**src/rtl/vs_fp_dot.sv**
```systemverilog
// vs_fp_dot: framed, backpressure-aware signed fixed-point dot product.
// 64-bit wrapping accumulator; the Q-format result is clipped to a symmetric range.
module vs_fp_dot #(
    parameter int Q     = 15,
    parameter int LEN_W = 16
) (
    input  logic             clock,
    input  logic             reset_n,
    input  logic             start,
    input  logic [LEN_W-1:0] length,
    output logic             busy,
    input  logic             in_valid,
    output logic             in_ready,
    input  logic [31:0]      a_in,
    input  logic [31:0]      b_in,
    output logic             out_valid,
    input  logic             out_ready,
    output logic [31:0]      result,
    output logic             overflow
);

    typedef enum logic [1:0] {IDLE, ACCUM, DONE} state_t;

    typedef struct packed {
        logic [31:0] value;
        logic        clipped;
    } sat_t;

    // Symmetric limits: the most negative code 0x80000000 is never produced.
    localparam logic signed [63:0] POS_LIM = 64'sh0000_0000_7FFF_FFFF;
    localparam logic signed [63:0] NEG_LIM = -POS_LIM;

    state_t             state;
    logic signed [63:0] acc;
    logic signed [63:0] product;
    logic signed [63:0] acc_sum;
    logic signed [63:0] scaled;
    logic [LEN_W-1:0]   count;
    logic               beat;
    sat_t               final_q;

    assign beat = in_valid & in_ready;

    always_comb begin
        // NOTE: every output of this block is assigned up front so no path
        // leaves a variable holding its old value, which would infer a latch.
        product = $signed({{32{a_in[31]}}, a_in}) * $signed({{32{b_in[31]}}, b_in});
        acc_sum = acc + product;
        scaled  = acc_sum >>> Q;
        final_q = '{value: scaled[31:0], clipped: 1'b0};
        if (scaled > POS_LIM) begin
            final_q = '{value: 32'h7FFF_FFFF, clipped: 1'b1};
        end else if (scaled < NEG_LIM) begin
            final_q = '{value: 32'h8000_0001, clipped: 1'b1};
        end
    end

    // NOTE: state updates use non-blocking assignments so every register
    // samples pre-edge values, independent of statement order.
    always_ff @(posedge clock or negedge reset_n) begin
        if (!reset_n) begin
            state     <= IDLE;
            acc       <= '0;
            count     <= '0;
            busy      <= 1'b0;
            in_ready  <= 1'b0;
            out_valid <= 1'b0;
            result    <= '0;
            overflow  <= 1'b0;
        end else begin
            case (state)
                IDLE: begin
                    if (start) begin
                        busy <= 1'b1;
                        if (length != '0) begin
                            acc      <= '0;
                            count    <= length;
                            in_ready <= 1'b1;
                            state    <= ACCUM;
                        end else begin
                            result    <= '0;
                            overflow  <= 1'b0;
                            out_valid <= 1'b1;
                            state     <= DONE;
                        end
                    end
                end

                ACCUM: begin
                    if (beat) begin
                        acc   <= acc_sum;
                        count <= count - LEN_W'(1);
                        // The last beat converts the updated sum, not the stale register.
                        if (count == LEN_W'(1)) begin
                            result    <= final_q.value;
                            overflow  <= final_q.clipped;
                            in_ready  <= 1'b0;
                            out_valid <= 1'b1;
                            state     <= DONE;
                        end
                    end
                end

                DONE: begin
                    if (out_ready) begin
                        out_valid <= 1'b0;
                        busy      <= 1'b0;
                        state     <= IDLE;
                    end
                end

                default: begin
                    in_ready  <= 1'b0;
                    out_valid <= 1'b0;
                    busy      <= 1'b0;
                    state     <= IDLE;
                end
            endcase
        end
    end

endmodule

```
**config.mk**
```make
export PLATFORM = ihp-sg13g2
export DESIGN_NAME = vs_fp_dot
export DESIGN_NICKNAME = d
export VERILOG_FILES = /design/src/rtl/vs_fp_dot.sv
export SDC_FILE = /design/constraint.sdc
export NUM_CORES = 2
export LEC_CHECK = 0
export ABC_AREA = 1
export BUFFER_PORTS_ARGS = -buffer_cell sg13g2_buf_2
export CAP_MARGIN = 20
export CORE_ASPECT_RATIO = 1.2
export CORE_MARGIN = 22
export CORE_UTILIZATION = 35
export DETAILED_ROUTE_END_ITERATION = 10
export GPL_TIMING_DRIVEN = 0
export SETUP_SLACK_MARGIN = 0.3
export SLEW_MARGIN = 25
export SYNTH_ARGS = -nofsm -noshare
export SYNTH_HDL_FRONTEND = slang
export SYNTH_SLANG_ARGS = --single-unit
```
**constraint.sdc**
```tcl
create_clock -name clock -period 7.5 [get_ports clock]
set_input_delay 0.375 -clock clock [delete_from_list [all_inputs] [get_ports clock]]
set_output_delay 0.375 -clock clock [all_outputs]
set_load 0.02 [all_outputs]
```
==> impl_metrics.tcl <==
set metrics [dict create \
    cts_tree "done" \
    synthesis.area_mm2 0.0963 \
    viasPerCell 5.97 \
    cts-root-buf "buf_16" \
    cp-end-kind "flip-flop" \
    synth_top_area_cell "xor2_1" \
    slew_headroom_pct 82.2 \
    critPathLaunch "b_in[1]" \
    initial_utilization_pct 35.3 \
    required_ns 7.67 \
    synth_seq_cells 118 \
    num_vias 56600 \
    timing.rr.start "acc[6]" \
    min_period_ns 6.70 \
    cp_max_fo 8 \
    final_antenna_net_count 0 \
    drtPass1Iterations 5 \
    drv_fanout 1 \
    synth_top_area_share_pct 18.5 \
    drt-total-wl_mm 239 \
    tightest_slew_ns 0.446 \
    cts_buffers 49 \
    ys_seq_area_share_pct 6.00 \
    grt_util_metal2_pct 23.5 \
    maxCapViolations 0 \
    crit_top_cell "buf_2" \
    antenna_found_initial 9 \
    finalSetupViolations 0 \
    fin_cells 9473 \
    hold_path.class "reg -> reg" \
    clkSinkCount 118 \
    max_freq_ghz 0.149 \
    placedCellCount 9408 \
    arrival_ns 6.87 \
    finalCritPeriodShare_pct 89.3 \
    hold_viol 0 \
    synthCells 9073 \
    place_hpwl_mm 214 \
    drv_slew 0 \
    grt-ovfl-total 0 \
    holdPathStages 2 \
    clkTransAtPathRegs_ns 0.02 \
    avgSynthCellArea_um2 10.6 \
    grt.total_usage_pct 9.29 \
    synth_ff_type "dfrbpq_1" \
    synth_warnings 1 \
    cp-start-kind "input pin" \
    slowest_stage "buf_1" \
    antenna_cells 0 \
    grtUsagemetal4_pct 0.876 \
    cts-htree-levels 5 \
    die_x_um 523 \
    crit_type "in -> reg" \
    ios 121 \
    syn_to_final_growth_pct 5.14 \
    synth.area.top_cells "xor2_1, xnor2_1, nand2_1" \
    worst-r2r-cell-count 66 \
    grtUsagemetal3_pct 13.8 \
    crit_family "buffers and inverters" \
    die_h_um 619 \
    top_usage_layer "Metal2" \
    rows 151 \
    synth.most_common_cell "nand2_1" \
    ys_top_cells_by_count "nand2_1, xor2_1, xnor2_1" \
    multi_input_area_mm2 0.0785 \
    worstSetupPathDepth 49 \
    grt_pass1_wl_mm 360 \
    coreArea_mm2 0.273 \
    ctsHoldBuffers 0 \
    rsz0062_at_grt "false" \
    num-fill-cells 18400 \
    seqCellArea_mm2 0.00578 \
    critPathMaxStageDelay_ns 0.21 \
    min_from "busy" \
    clk_latency_ns 0.30 \
    port_buffers 56 \
    yosysUniqueCellTypes 37 \
    drc 0 \
    fp.dieArea_mm2 0.324 \
    gp_congestion 0.483 \
    cp_num_buf_inv 26 \
    cts_buffer_depth 3 \
    nets 9550 \
    grt_pass1_vias 53400 \
    fin_skew_ns 0.0224 \
    grt_max_degree 17 \
    syn_nets 9158 \
    violations "max-fanout violations" \
    status "complete, but fails checks" \
    drive_above_1_share_pct 8.75 \
    nWellTaps 0 \
    wl_per_cell_um 25.2 \
    initialDrtViolationCount 3243 \
]
==> kinds of logic after synthesis <==
kind of cell / after synthesis / synth area share [%]
DFF: 118 / 6.00
and+or+nand+nor: 3950 / 33.0
muxes: 17 / 0.320
buffers and inverters: 1368 / 12.5
xor gates and xnor gates: 2216 / 33.4
AOI/OAI and AO/OA: 1404 / 14.7
==> repair_timing <==
action,4_1_cts,5_1_grt
setup buffers,1,5
pin swaps,1,4
cloned,0,0
endpoints found under the setup margin,30,34
resized for setup,6,44
==> registers in the layout (all words and copies together) (netlist names) <==
| register | flops |
|---|---|
| result | 32 |
| acc | 64 |
| state | 2 |
| busy | 1 |
| overflow | 1 |
| in_ready | 1 |
| out_valid | 1 |
| count | 16 |
==> final timing paths <==
check | end | slack [ns]
max in group asynchronous | acc[20] | 6.00
worst max-delay path | result[14] | 0.80
worst min-delay path | busy | 0.29
min in group asynchronous | acc[9] | 0.75
worst min register to register | busy | 0.29
worst max register to register | result[30] | 2.06
==> routing by layer <==
metal / wire length, um / vias up
Metal5: 418 / -
Metal4: 17400 / 32
Metal3: 96900 / 1970
Metal2: 124000 / 25800
Metal1: - / 28800
==> through the flow <==
| step | TNS (ns) | worst slack, ns | utilization (%) | hold WS, ns | area [um^2] |
|---|---|---|---|---|---|
| 2_1_floorplan | 0 | 2.46 | - | 0.270 | 96300 |
| 3_3_place_gp | 0 | 1.36 | 35.5 | 0.279 | 96800 |
| 3_5_place_dp | -7.92 | -0.339 | 36.2 | 0.288 | 98900 |
| 4_1_cts | 0 | 0.313 | 37.0 | 0.283 | 101000 |
| 5_1_grt | 0 | 0.297 | 37.1 | 0.270 | 101000 |
| 6_report | 0 | 0.804 | 37.1 | 0.290 | 101000 |
==> cells in the final DEF, fill, tap and decap left out, types with 254 or more instances in the layout <==
| cell type | count |
|---|---|
| nand2_1 | 1857 |
| xor2_1 | 1227 |
| xnor2_1 | 989 |
| inv_1 | 920 |
| nor2_1 | 687 |
| a21oi_1 | 643 |
| o21ai_1 | 349 |
| buf_1 | 321 |
| and2_1 | 311 |
| a21o_1 | 311 |
| nand2b_1 | 297 |
| nand3_1 | 254 |
==> worst reg2reg max path, delay by kind of cell (launching register included) <==
| kind | cells | stage delay, ns |
|---|---|---|
| AND/OR/NAND/NOR | 50 | 3.47 |
| AO/OA/AOI/OAI | 4 | 0.41 |
| flip-flops | 1 | 0.23 |
| buffers and inverters | 10 | 0.82 |
| XOR/XNOR | 2 | 0.35 |
==> layout make-up <==
cell class	instances	share of cell area (%)
multi-input cells	7587	77.5
plain buffers	431	6.80
flip-flops and latches	118	5.71
inverters	937	5.10
repair buffers	341	2.64
clock buffers	49	2.19
clock inverters	10	0.0537
Power is not shown: default switching activity piles up to over one toggle a cycle in this logic, so the estimate is an artifact.
